--- src/rtl/axi_rom_slave_if.sv ---
// AXI4 bus bundle between an AXI master and the boot ROM slave.
// Write channels exist only to be handshaken and refused; read channels carry ROM data.
interface axi_rom_slave_if #(
    parameter int ID_W   = 8,
    parameter int ADDR_W = 32,
    parameter int DATA_W = 32,
    parameter int LEN_W  = 4
);
    logic [ID_W-1:0]     AWID;
    logic [ADDR_W-1:0]   AWADDR;
    logic [LEN_W-1:0]    AWLEN;
    logic [2:0]          AWSIZE;
    logic [1:0]          AWBURST;
    logic                AWVALID;
    logic                AWREADY;

    logic [DATA_W-1:0]   WDATA;
    logic [DATA_W/8-1:0] WSTRB;
    logic                WLAST;
    logic                WVALID;
    logic                WREADY;

    logic [ID_W-1:0]     BID;
    logic [1:0]          BRESP;
    logic                BVALID;
    logic                BREADY;

    logic [ID_W-1:0]     ARID;
    logic [ADDR_W-1:0]   ARADDR;
    logic [LEN_W-1:0]    ARLEN;
    logic [2:0]          ARSIZE;
    logic [1:0]          ARBURST;
    logic                ARVALID;
    logic                ARREADY;

    logic [ID_W-1:0]     RID;
    logic [DATA_W-1:0]   RDATA;
    logic [1:0]          RRESP;
    logic                RLAST;
    logic                RVALID;
    logic                RREADY;

    modport slave (
        input  AWID, AWADDR, AWLEN, AWSIZE, AWBURST, AWVALID,
        output AWREADY,
        input  WDATA, WSTRB, WLAST, WVALID,
        output WREADY,
        output BID, BRESP, BVALID,
        input  BREADY,
        input  ARID, ARADDR, ARLEN, ARSIZE, ARBURST, ARVALID,
        output ARREADY,
        output RID, RDATA, RRESP, RLAST, RVALID,
        input  RREADY
    );

    modport master (
        output AWID, AWADDR, AWLEN, AWSIZE, AWBURST, AWVALID,
        input  AWREADY,
        output WDATA, WSTRB, WLAST, WVALID,
        input  WREADY,
        input  BID, BRESP, BVALID,
        output BREADY,
        output ARID, ARADDR, ARLEN, ARSIZE, ARBURST, ARVALID,
        input  ARREADY,
        input  RID, RDATA, RRESP, RLAST, RVALID,
        output RREADY
    );
endinterface

--- src/rtl/axi_rom_slave.sv ---
// AXI4 read-only slave over a synchronous ROM; writes are drained and answered SLVERR.
// Latency: first RVALID one cycle after AR handshake, then one beat per cycle.
// Backpressure: RREADY low holds the ROM address so RDATA stays stable; no beat skipped.
module axi_rom_slave #(
    parameter int ID_W   = 8,
    parameter int ADDR_W = 32,
    parameter int DATA_W = 32,
    parameter int LEN_W  = 4,
    parameter int ROM_AW = 12
) (
    input  logic              clk,
    input  logic              rst,
    axi_rom_slave_if.slave    bus,
    input  logic [DATA_W-1:0] ROM_out,
    output logic              ROM_read,
    output logic              ROM_enable,
    output logic [ROM_AW-1:0] ROM_address
);
    localparam int         OFF_W    = $clog2(DATA_W / 8);
    localparam logic [2:0] MAX_SIZE = 3'(OFF_W);

    localparam logic [1:0] BURST_FIXED = 2'b00;
    localparam logic [1:0] BURST_WRAP  = 2'b10;
    localparam logic [1:0] RESP_OKAY   = 2'b00;
    localparam logic [1:0] RESP_SLVERR = 2'b10;
    localparam logic [1:0] RESP_DECERR = 2'b11;

    typedef struct packed {
        logic [ID_W-1:0]   id;
        logic [ADDR_W-1:0] addr;   // address of the beat currently presented
        logic [LEN_W-1:0]  len;
        logic [2:0]        size;
        logic [1:0]        burst;
        logic              err;    // whole burst is answered SLVERR
    } rd_ctx_t;

    typedef enum logic {R_IDLE, R_BEAT} r_state_t;
    typedef enum logic [1:0] {W_IDLE, W_DATA, W_RESP} w_state_t;

    function automatic logic bad_req(input logic [LEN_W-1:0] len, input logic [2:0] size,
                                     input logic [1:0] burst);
        logic wrap_ok;
        wrap_ok = (len == LEN_W'(1)) || (len == LEN_W'(3)) ||
                  (len == LEN_W'(7)) || (len == LEN_W'(15));
        return (burst == 2'b11) || (size > MAX_SIZE) || ((burst == BURST_WRAP) && !wrap_ok);
    endfunction

    function automatic logic [ADDR_W-1:0] next_addr(input rd_ctx_t c);
        logic [ADDR_W-1:0] step;
        logic [ADDR_W-1:0] mask;
        step = ADDR_W'(1) << c.size;
        mask = ((ADDR_W'(c.len) + ADDR_W'(1)) << c.size) - ADDR_W'(1);
        case (c.burst)
            BURST_FIXED: return c.addr;
            BURST_WRAP:  return (c.addr & ~mask) | ((c.addr + step) & mask);
            default:     return c.addr + step;
        endcase
    endfunction

    function automatic logic [1:0] beat_resp(input logic err, input logic [ADDR_W-1:0] a);
        if (err)
            return RESP_SLVERR;
        else if ((a >> (ROM_AW + OFF_W)) != '0)
            return RESP_DECERR;
        else
            return RESP_OKAY;
    endfunction

    function automatic logic [ROM_AW-1:0] word_idx(input logic [ADDR_W-1:0] a);
        return ROM_AW'(a >> OFF_W);
    endfunction

    // ---------------- read path ----------------
    r_state_t          r_state;
    rd_ctx_t           ctx;
    logic [LEN_W-1:0]  cnt;
    logic              ar_rdy;
    logic              r_vld;
    logic              r_last;
    logic [1:0]        r_resp;
    logic [ADDR_W-1:0] nxt_addr;
    logic              ar_fire;
    logic              ar_bad;

    assign nxt_addr = next_addr(ctx);
    assign ar_fire  = bus.ARVALID && ar_rdy;
    assign ar_bad   = bad_req(bus.ARLEN, bus.ARSIZE, bus.ARBURST);

    always_ff @(posedge clk or posedge rst) begin
        if (rst) begin
            r_state <= R_IDLE;
            ctx     <= '0;
            cnt     <= '0;
            ar_rdy  <= 1'b0;
            r_vld   <= 1'b0;
            r_last  <= 1'b0;
            r_resp  <= RESP_OKAY;
        end else begin
            case (r_state)
                R_IDLE: begin
                    ar_rdy <= 1'b1;
                    if (ar_fire) begin
                        ctx.id    <= bus.ARID;
                        ctx.addr  <= bus.ARADDR;
                        ctx.len   <= bus.ARLEN;
                        ctx.size  <= bus.ARSIZE;
                        ctx.burst <= bus.ARBURST;
                        ctx.err   <= ar_bad;
                        cnt       <= '0;
                        ar_rdy    <= 1'b0;
                        r_vld     <= 1'b1;
                        r_last    <= (bus.ARLEN == '0);
                        r_resp    <= beat_resp(ar_bad, bus.ARADDR);
                        r_state   <= R_BEAT;
                    end
                end
                R_BEAT: begin
                    if (bus.RREADY) begin
                        if (r_last) begin
                            r_vld   <= 1'b0;
                            r_last  <= 1'b0;
                            ar_rdy  <= 1'b1;
                            r_state <= R_IDLE;
                        end else begin
                            cnt      <= cnt + 1'b1;
                            ctx.addr <= nxt_addr;
                            r_resp   <= beat_resp(ctx.err, nxt_addr);
                            r_last   <= (LEN_W'(cnt + 1'b1) == ctx.len);
                        end
                    end
                end
                default: r_state <= R_IDLE;
            endcase
        end
    end

    // The ROM has one cycle of latency, so the address for the following beat is
    // issued in the same cycle the current beat is accepted.
    logic              rom_en;
    logic [ROM_AW-1:0] rom_addr;

    always_comb begin
        rom_en   = 1'b0;
        rom_addr = '0;
        if (r_state == R_BEAT) begin
            rom_en   = 1'b1;
            rom_addr = bus.RREADY ? word_idx(nxt_addr) : word_idx(ctx.addr);
        end else if (ar_fire) begin
            rom_en   = 1'b1;
            rom_addr = word_idx(bus.ARADDR);
        end
    end

    assign ROM_enable  = rom_en;
    assign ROM_read    = rom_en;
    assign ROM_address = rom_addr;

    assign bus.ARREADY = ar_rdy;
    assign bus.RVALID  = r_vld;
    assign bus.RID     = ctx.id;
    assign bus.RLAST   = r_last;
    assign bus.RRESP   = r_resp;
    assign bus.RDATA   = (r_vld && (r_resp == RESP_OKAY)) ? ROM_out : '0;

    // ---------------- write path ----------------
    w_state_t        w_state;
    logic            aw_rdy;
    logic            w_rdy;
    logic            b_vld;
    logic [1:0]      b_resp;
    logic [ID_W-1:0] b_id;

    always_ff @(posedge clk or posedge rst) begin
        if (rst) begin
            w_state <= W_IDLE;
            aw_rdy  <= 1'b0;
            w_rdy   <= 1'b0;
            b_vld   <= 1'b0;
            b_resp  <= RESP_OKAY;
            b_id    <= '0;
        end else begin
            case (w_state)
                W_IDLE: begin
                    aw_rdy <= 1'b1;
                    if (bus.AWVALID && aw_rdy) begin
                        b_id    <= bus.AWID;
                        aw_rdy  <= 1'b0;
                        w_rdy   <= 1'b1;
                        w_state <= W_DATA;
                    end
                end
                W_DATA: begin
                    if (bus.WVALID && w_rdy && bus.WLAST) begin
                        w_rdy   <= 1'b0;
                        b_vld   <= 1'b1;
                        b_resp  <= RESP_SLVERR;
                        w_state <= W_RESP;
                    end
                end
                W_RESP: begin
                    if (bus.BREADY) begin
                        b_vld   <= 1'b0;
                        aw_rdy  <= 1'b1;
                        w_state <= W_IDLE;
                    end
                end
                default: w_state <= W_IDLE;
            endcase
        end
    end

    assign bus.AWREADY = aw_rdy;
    assign bus.WREADY  = w_rdy;
    assign bus.BVALID  = b_vld;
    assign bus.BRESP   = b_resp;
    assign bus.BID     = b_id;

    // Write address attributes and payload are intentionally discarded.
    logic unused_wr;
    assign unused_wr = ^{bus.AWADDR, bus.AWLEN, bus.AWSIZE, bus.AWBURST, bus.WDATA, bus.WSTRB};
endmodule
--- src/flat_wrapper.sv ---
// flat-port wrapper written by rule: the top's interface ports become plain ports
module axi_rom_slave_flat 
#(
    parameter int ID_W   = 8,
    parameter int ADDR_W = 32,
    parameter int DATA_W = 32,
    parameter int LEN_W  = 4,
    parameter int ROM_AW = 12
)
  (clk, rst, ROM_out, ROM_read, ROM_enable, ROM_address, bus_AWID, bus_AWADDR, bus_AWLEN, bus_AWSIZE, bus_AWBURST, bus_AWVALID, bus_AWREADY, bus_WDATA, bus_WSTRB, bus_WLAST, bus_WVALID, bus_WREADY, bus_BID, bus_BRESP, bus_BVALID, bus_BREADY, bus_ARID, bus_ARADDR, bus_ARLEN, bus_ARSIZE, bus_ARBURST, bus_ARVALID, bus_ARREADY, bus_RID, bus_RDATA, bus_RRESP, bus_RLAST, bus_RVALID, bus_RREADY);
  axi_rom_slave_if #(.ID_W(ID_W), .ADDR_W(ADDR_W), .DATA_W(DATA_W), .LEN_W(LEN_W)) bus_i ();
  input  logic clk;
  input  logic rst;
  input  logic [DATA_W-1:0] ROM_out;
  output logic ROM_read;
  output logic ROM_enable;
  output logic [ROM_AW-1:0] ROM_address;
  input wire logic [$bits(bus_i.AWID)-1:0] bus_AWID;
  input wire logic [$bits(bus_i.AWADDR)-1:0] bus_AWADDR;
  input wire logic [$bits(bus_i.AWLEN)-1:0] bus_AWLEN;
  input wire logic [$bits(bus_i.AWSIZE)-1:0] bus_AWSIZE;
  input wire logic [$bits(bus_i.AWBURST)-1:0] bus_AWBURST;
  input wire logic [$bits(bus_i.AWVALID)-1:0] bus_AWVALID;
  output wire logic [$bits(bus_i.AWREADY)-1:0] bus_AWREADY;
  input wire logic [$bits(bus_i.WDATA)-1:0] bus_WDATA;
  input wire logic [$bits(bus_i.WSTRB)-1:0] bus_WSTRB;
  input wire logic [$bits(bus_i.WLAST)-1:0] bus_WLAST;
  input wire logic [$bits(bus_i.WVALID)-1:0] bus_WVALID;
  output wire logic [$bits(bus_i.WREADY)-1:0] bus_WREADY;
  output wire logic [$bits(bus_i.BID)-1:0] bus_BID;
  output wire logic [$bits(bus_i.BRESP)-1:0] bus_BRESP;
  output wire logic [$bits(bus_i.BVALID)-1:0] bus_BVALID;
  input wire logic [$bits(bus_i.BREADY)-1:0] bus_BREADY;
  input wire logic [$bits(bus_i.ARID)-1:0] bus_ARID;
  input wire logic [$bits(bus_i.ARADDR)-1:0] bus_ARADDR;
  input wire logic [$bits(bus_i.ARLEN)-1:0] bus_ARLEN;
  input wire logic [$bits(bus_i.ARSIZE)-1:0] bus_ARSIZE;
  input wire logic [$bits(bus_i.ARBURST)-1:0] bus_ARBURST;
  input wire logic [$bits(bus_i.ARVALID)-1:0] bus_ARVALID;
  output wire logic [$bits(bus_i.ARREADY)-1:0] bus_ARREADY;
  output wire logic [$bits(bus_i.RID)-1:0] bus_RID;
  output wire logic [$bits(bus_i.RDATA)-1:0] bus_RDATA;
  output wire logic [$bits(bus_i.RRESP)-1:0] bus_RRESP;
  output wire logic [$bits(bus_i.RLAST)-1:0] bus_RLAST;
  output wire logic [$bits(bus_i.RVALID)-1:0] bus_RVALID;
  input wire logic [$bits(bus_i.RREADY)-1:0] bus_RREADY;
  assign bus_i.AWID = bus_AWID;
  assign bus_i.AWADDR = bus_AWADDR;
  assign bus_i.AWLEN = bus_AWLEN;
  assign bus_i.AWSIZE = bus_AWSIZE;
  assign bus_i.AWBURST = bus_AWBURST;
  assign bus_i.AWVALID = bus_AWVALID;
  assign bus_AWREADY = bus_i.AWREADY;
  assign bus_i.WDATA = bus_WDATA;
  assign bus_i.WSTRB = bus_WSTRB;
  assign bus_i.WLAST = bus_WLAST;
  assign bus_i.WVALID = bus_WVALID;
  assign bus_WREADY = bus_i.WREADY;
  assign bus_BID = bus_i.BID;
  assign bus_BRESP = bus_i.BRESP;
  assign bus_BVALID = bus_i.BVALID;
  assign bus_i.BREADY = bus_BREADY;
  assign bus_i.ARID = bus_ARID;
  assign bus_i.ARADDR = bus_ARADDR;
  assign bus_i.ARLEN = bus_ARLEN;
  assign bus_i.ARSIZE = bus_ARSIZE;
  assign bus_i.ARBURST = bus_ARBURST;
  assign bus_i.ARVALID = bus_ARVALID;
  assign bus_ARREADY = bus_i.ARREADY;
  assign bus_RID = bus_i.RID;
  assign bus_RDATA = bus_i.RDATA;
  assign bus_RRESP = bus_i.RRESP;
  assign bus_RLAST = bus_i.RLAST;
  assign bus_RVALID = bus_i.RVALID;
  assign bus_i.RREADY = bus_RREADY;
  axi_rom_slave #(.ID_W(ID_W), .ADDR_W(ADDR_W), .DATA_W(DATA_W), .LEN_W(LEN_W), .ROM_AW(ROM_AW)) u_core (.clk(clk), .rst(rst), .bus(bus_i), .ROM_out(ROM_out), .ROM_read(ROM_read), .ROM_enable(ROM_enable), .ROM_address(ROM_address));
endmodule
--- config.mk ---
export PLATFORM = asap7
export DESIGN_NAME = axi_rom_slave_flat
export DESIGN_NICKNAME = d
export VERILOG_FILES = /design/src/rtl/axi_rom_slave_if.sv /design/src/rtl/axi_rom_slave.sv /design/src/flat_wrapper.sv
export SDC_FILE = /design/constraint.sdc
export NUM_CORES = 1
export LEC_CHECK = 0
export ABC_AREA = 1
export BUFFER_PORTS_ARGS = -buffer_cell BUFx4_ASAP7_75t_R
export CORE_ASPECT_RATIO = 2
export CORE_MARGIN = 3
export CORE_UTILIZATION = 48
export CORNER = TC
export CTS_CLUSTER_DIAMETER = 50
export CTS_CLUSTER_SIZE = 20
export DETAILED_ROUTE_END_ITERATION = 8
export GPL_TIMING_DRIVEN = 0
export PLACE_DENSITY = 0.79
export RECOVER_POWER = 50
export SLEW_MARGIN = 10
export SYNTH_ARGS = -nofsm -noshare
export SYNTH_HDL_FRONTEND = slang
export SYNTH_SLANG_ARGS = --single-unit
--- constraint.sdc ---
# times in ps, capacitances in fF
create_clock -name clk -period 510 [get_ports clk]
set_clock_uncertainty 10 [all_clocks]
set_input_delay 153 -clock clk [delete_from_list [all_inputs] [get_ports clk]]
set_output_delay 153 -clock clk [all_outputs]
set_load 10 [all_outputs]
==> key figures <==
Worst setup path
  – Cell repeated most along the worst path: OAI21x1
  – Crit end category: primary output
  – CP max stage delay: 70 ps
  – CP Cell Sequence: BUFx12 > NOR2x2 > INVx2 > OAI21x1 > NAND2x2 > NOR2x2 > AOI21x1 > INVx1 > NAND3x1 > NAND2x1 > NAND2x1 > XOR2x2 > INVx2 > AO21x1 > OAI21x1 > AOI21x1 > OAI21x1 > BUFx6f
  – CP Buf/Inv Count: 5
  – Worst Setup Start Kind: register
  – CP max FO: 5
  – CP arrival: 488 ps
  – Crit-path leading delay family: compound AO/OA/AOI/OAI gates
  – Setup crit start: u_core.ctx[4]$_DFFE_PP0P_
  – Reg2Reg Setup Slack: 36 ps
  – Setup Crit Path Kind: register to primary output
  – Worst r2r src: u_core.ctx[4]$_DFFE_PP0P_
  – CP max-delay cell: DFFASRHQNx1
  – WP data required: 347 ps

Global route
  – First-pass GRT wire length: 4480 um
  – GR Util All Layers: 0.0843
  – Largest net degree at the start of global routing: 27
  – GRT overflow: 0
  – Number of global-route vias before repair: 8012

Clocking
  – CTS tree: built
  – Clk root buf: BUFx4
  – H-tree levels: 3
  – Bufs on Longest Clock Path: 2
  – Number of CTS-inserted buffers: 9
  – Clock sinks: 74
  – Worst-path clk slew: 26 ps
  – Clock Latency Late Sink: 68 ps
  – Hold_buf cts: 0

STA
  – Endpoints failing setup: 12
  – Fmax: 1540 MHz
  – Fin. max-slew vios: 0
  – Post-layout minimum cycle time: 651 ps
  – Final Hold Fails: 0
  – Fin crit share: 1.28
  – Setup_tns: -1438 ps
  – Worst slew margin: 0.325
  – RSZ-0062 raised after global routing: true
  – Final worst slack: -141 ps
  – Slew of the pin with the lowest slew margin: 216 ps

Hold path
  – HP Start: u_core.bus.RVALID$_DFFE_PP0P_
  – Hold Path Class: register to register

Placed design
  – Port Buffers: 167
  – Placer Congestion: 0.592
  – Dpl hpwl: 2570 um

Floorplan
  – Top Ports: 246
  – Die Wd: 16.2 um
  – Chip Height: 26.3 um
  – Die area: 425 um^2
  – Rows: 74
  – Initial core utilization: 0.491
  – Core ar.: 202 um^2

Power
  – Worst vdd ir: 0.00713 V
  – Static leakage: 114 nW
  – Power, Total: 1.95 mW
  – Power per cell area: 14700 nW/um^2

Yosys
  – Synthesized area: 99.0 um^2
  – Yosys cell types: 40
  – Complex-gate fraction of the synthesized area: 0.252
  – Seq/Total Area, Yosys: 0.283
  – Mean post-synth cell area: 0.120 um^2
  – YS warnings: 1
  – Async S/R FF share, synth: 1.00
  – Synth Flop Type: DFFASRHQNx1
  – Fraction of the mapped netlist area in adder cells: 0.00206
  – Register bit count reported by yosys: 74
  – Largest family of logic cells by synthesized area: simple AND/OR/NAND/NOR gates
  – Post-synthesis simple-gate area fraction: 0.300
  – Synth Instances: 822
  – XOR/XNOR Fraction of Synth Area: 0.0664

Route
  – Initial DRT Pass Iterations: 4
  – Routed length per instance: 2.37 um
  – Routed Antenna Nets: 0
  – Final WL: 3030 um
  – Remaining DRCs: 0
  – Avg Vias per Cell: 6.54
  – DR iter-0 viols: 213
  – Via count: 8363

Flow run
  – Max-cap viol count: 0

Final layout
  – Area grow syn2layout: 33.9%
  – Leading cell types in the layout, fill and taps excluded: 164 x BUFx4, 122 x INVx1, 91 x NOR2x1, 74 x DFFASRHQNx1, 74 x TIEHIx1
  – # diodes: 0
  – Final #Nets: 1300
  – Commonest non-fill, non-tap cell in the layout: BUFx4
  – Share of cells above drive strength 1: 0.397

Status
  – Failing checks: negative setup slack
  – Status: finished, violations left
-- timing repair --
| item | CTS | global route |
|---|---|---|
| cloned | 0 | 0 |
| pin swaps | 28 | 27 |
| gates resized for setup | 46 | 13 |
| setup buffers | 33 | 17 |
| setup endpoints to repair | 12 | 12 |
| hold endpoints to repair | 0 | 0 |
-- where the power goes --
group          switching (mW)  internal [mW]
logic                   0.842          0.645
clock network          0.0717         0.0544
registers              0.0729          0.260
total                   0.987          0.959
-- registers in the layout, indices dropped and copies added, names as in the netlist --
register	cells
u_core.bus.BVALID	1
u_core.bus.RID	8
u_core.ctx	42
u_core.bus.BRESP	1
u_core.bus.RVALID	1
u_core.bus.RLAST	1
u_core.bus.BID	8
u_core.bus.ARREADY	1
u_core.cnt	4
u_core.bus.RRESP	2
u_core.bus.AWREADY	1
u_core.bus.WREADY	1
u_core.w_state	2
u_core.r_state	1
-- kinds of logic after synthesis --
group	after synthesis
simple gates	308
other cells	2
compound gates	226
xor+xnor	41
fa+ha+maj	1
flops	74
buf+inv	170
-- Yosys cell counts, types with 2 or more instances --
| cell type | count | share of area |
|---|---|---|
| AO21x1 | 65 | 0.057 |
| AO22x1 | 3 | 0.0040 |
| AND3x1 | 24 | 0.021 |
| OAI22x1 | 8 | 0.012 |
| BUFx2 | 35 | 0.026 |
| DFFASRHQNx1 | 74 | 0.28 |
| OAI21x1 | 53 | 0.062 |
| INVx1 | 125 | 0.055 |
| NOR3x1 | 8 | 0.013 |
| XOR2x2 | 33 | 0.053 |
| AO32x1 | 15 | 0.018 |
| AND2x2 | 61 | 0.054 |
| NOR2x1 | 97 | 0.086 |
| NAND2x2 | 3 | 0.0044 |
| BUFx6f | 2 | 0.0029 |
| OR2x2 | 6 | 0.0053 |
| OR4x1 | 6 | 0.0062 |
| NOR2x2 | 5 | 0.0074 |
| NAND2x1 | 68 | 0.060 |
| INVx2 | 3 | 0.0018 |
| AOI21x1 | 39 | 0.046 |
| AND4x1 | 5 | 0.0052 |
| BUFx12f | 3 | 0.0080 |
| NAND3x1 | 16 | 0.026 |
| OR5x1 | 3 | 0.0035 |
| OR3x1 | 4 | 0.0035 |
| XNOR2x2 | 8 | 0.013 |
| AO221x1 | 14 | 0.021 |
| BUFx3 | 2 | 0.0018 |
| AOI22x1 | 2 | 0.0029 |
| OA21x2 | 23 | 0.024 |
-- worst register-to-register path, stage by stage (launching register included) --
cell and delay (ps):
DFFASRHQNx1 70, BUFx12 35, NAND2x2 21, NOR2x2 20, NAND2x2 18, FAx1 28, AOI21x1 26, BUFx3 27
NOR2x2 14, OAI21x1 24, BUFx3 28, NOR2x2 12, XOR2x2 31, NAND2x1 13, NOR2x1 19, NAND3x1 27
NOR3x1 20, OAI21x1 14
-- cell type report --
type,instances,area [um^2]
Sequential cell,74,28.1
Fill cell,1113,69.2
Clock inverter,5,0.744
Tap cell,148,4.32
Clock buffer,11,1.33
Multi-Input combinational cell,576,62.8
Buffer,42,3.99
Tie cell,75,3.28
Timing Repair Buffer,219,22.3
Inverter,128,5.74
-- through the flow --
stage,area [um^2],instances,utilization,setup WS [ps],hold WS (ps)
after CTS,131,1261,0.649,-141,47.5
after global placement,124,1210,0.613,-114,46.8
after detailed placement,124,1212,0.617,-117,48.4
after global routing,133,1278,0.657,-160,50.5
after floorplan,102,895,-,-81.0,44.9
final,133,1278,0.657,-141,47.8
-- path summary, 6_finish.rpt --
kind,end,depth (start not counted)
worst max-delay path,ROM_address[7],18
worst min-delay path,u_core.bus.RVALID$_DFFE_PP0P_,1
worst max register to register,u_core.bus.RRESP[1]$_DFFE_PP0P_,17
worst min register to register,u_core.bus.RVALID$_DFFE_PP0P_,1
max in group asynchronous,u_core.ctx[14]$_DFFE_PP0P_,4
min in group asynchronous,u_core.bus.RRESP[1]$_DFFE_PP0P_,2
-- per-layer routing --
metal	vias up	part of all wire	track usage	wire, um
M6	0	0	0	0
M3	478	0.56	0.197	1690
M4	143	0.10	0.0355	314
M7	-	0	0	0
M2	4536	0.26	0.130	792
M1	3206	-	-	-
M5	0	0.078	0.0440	237
Note: power is estimated with default switching activity, not from simulation.
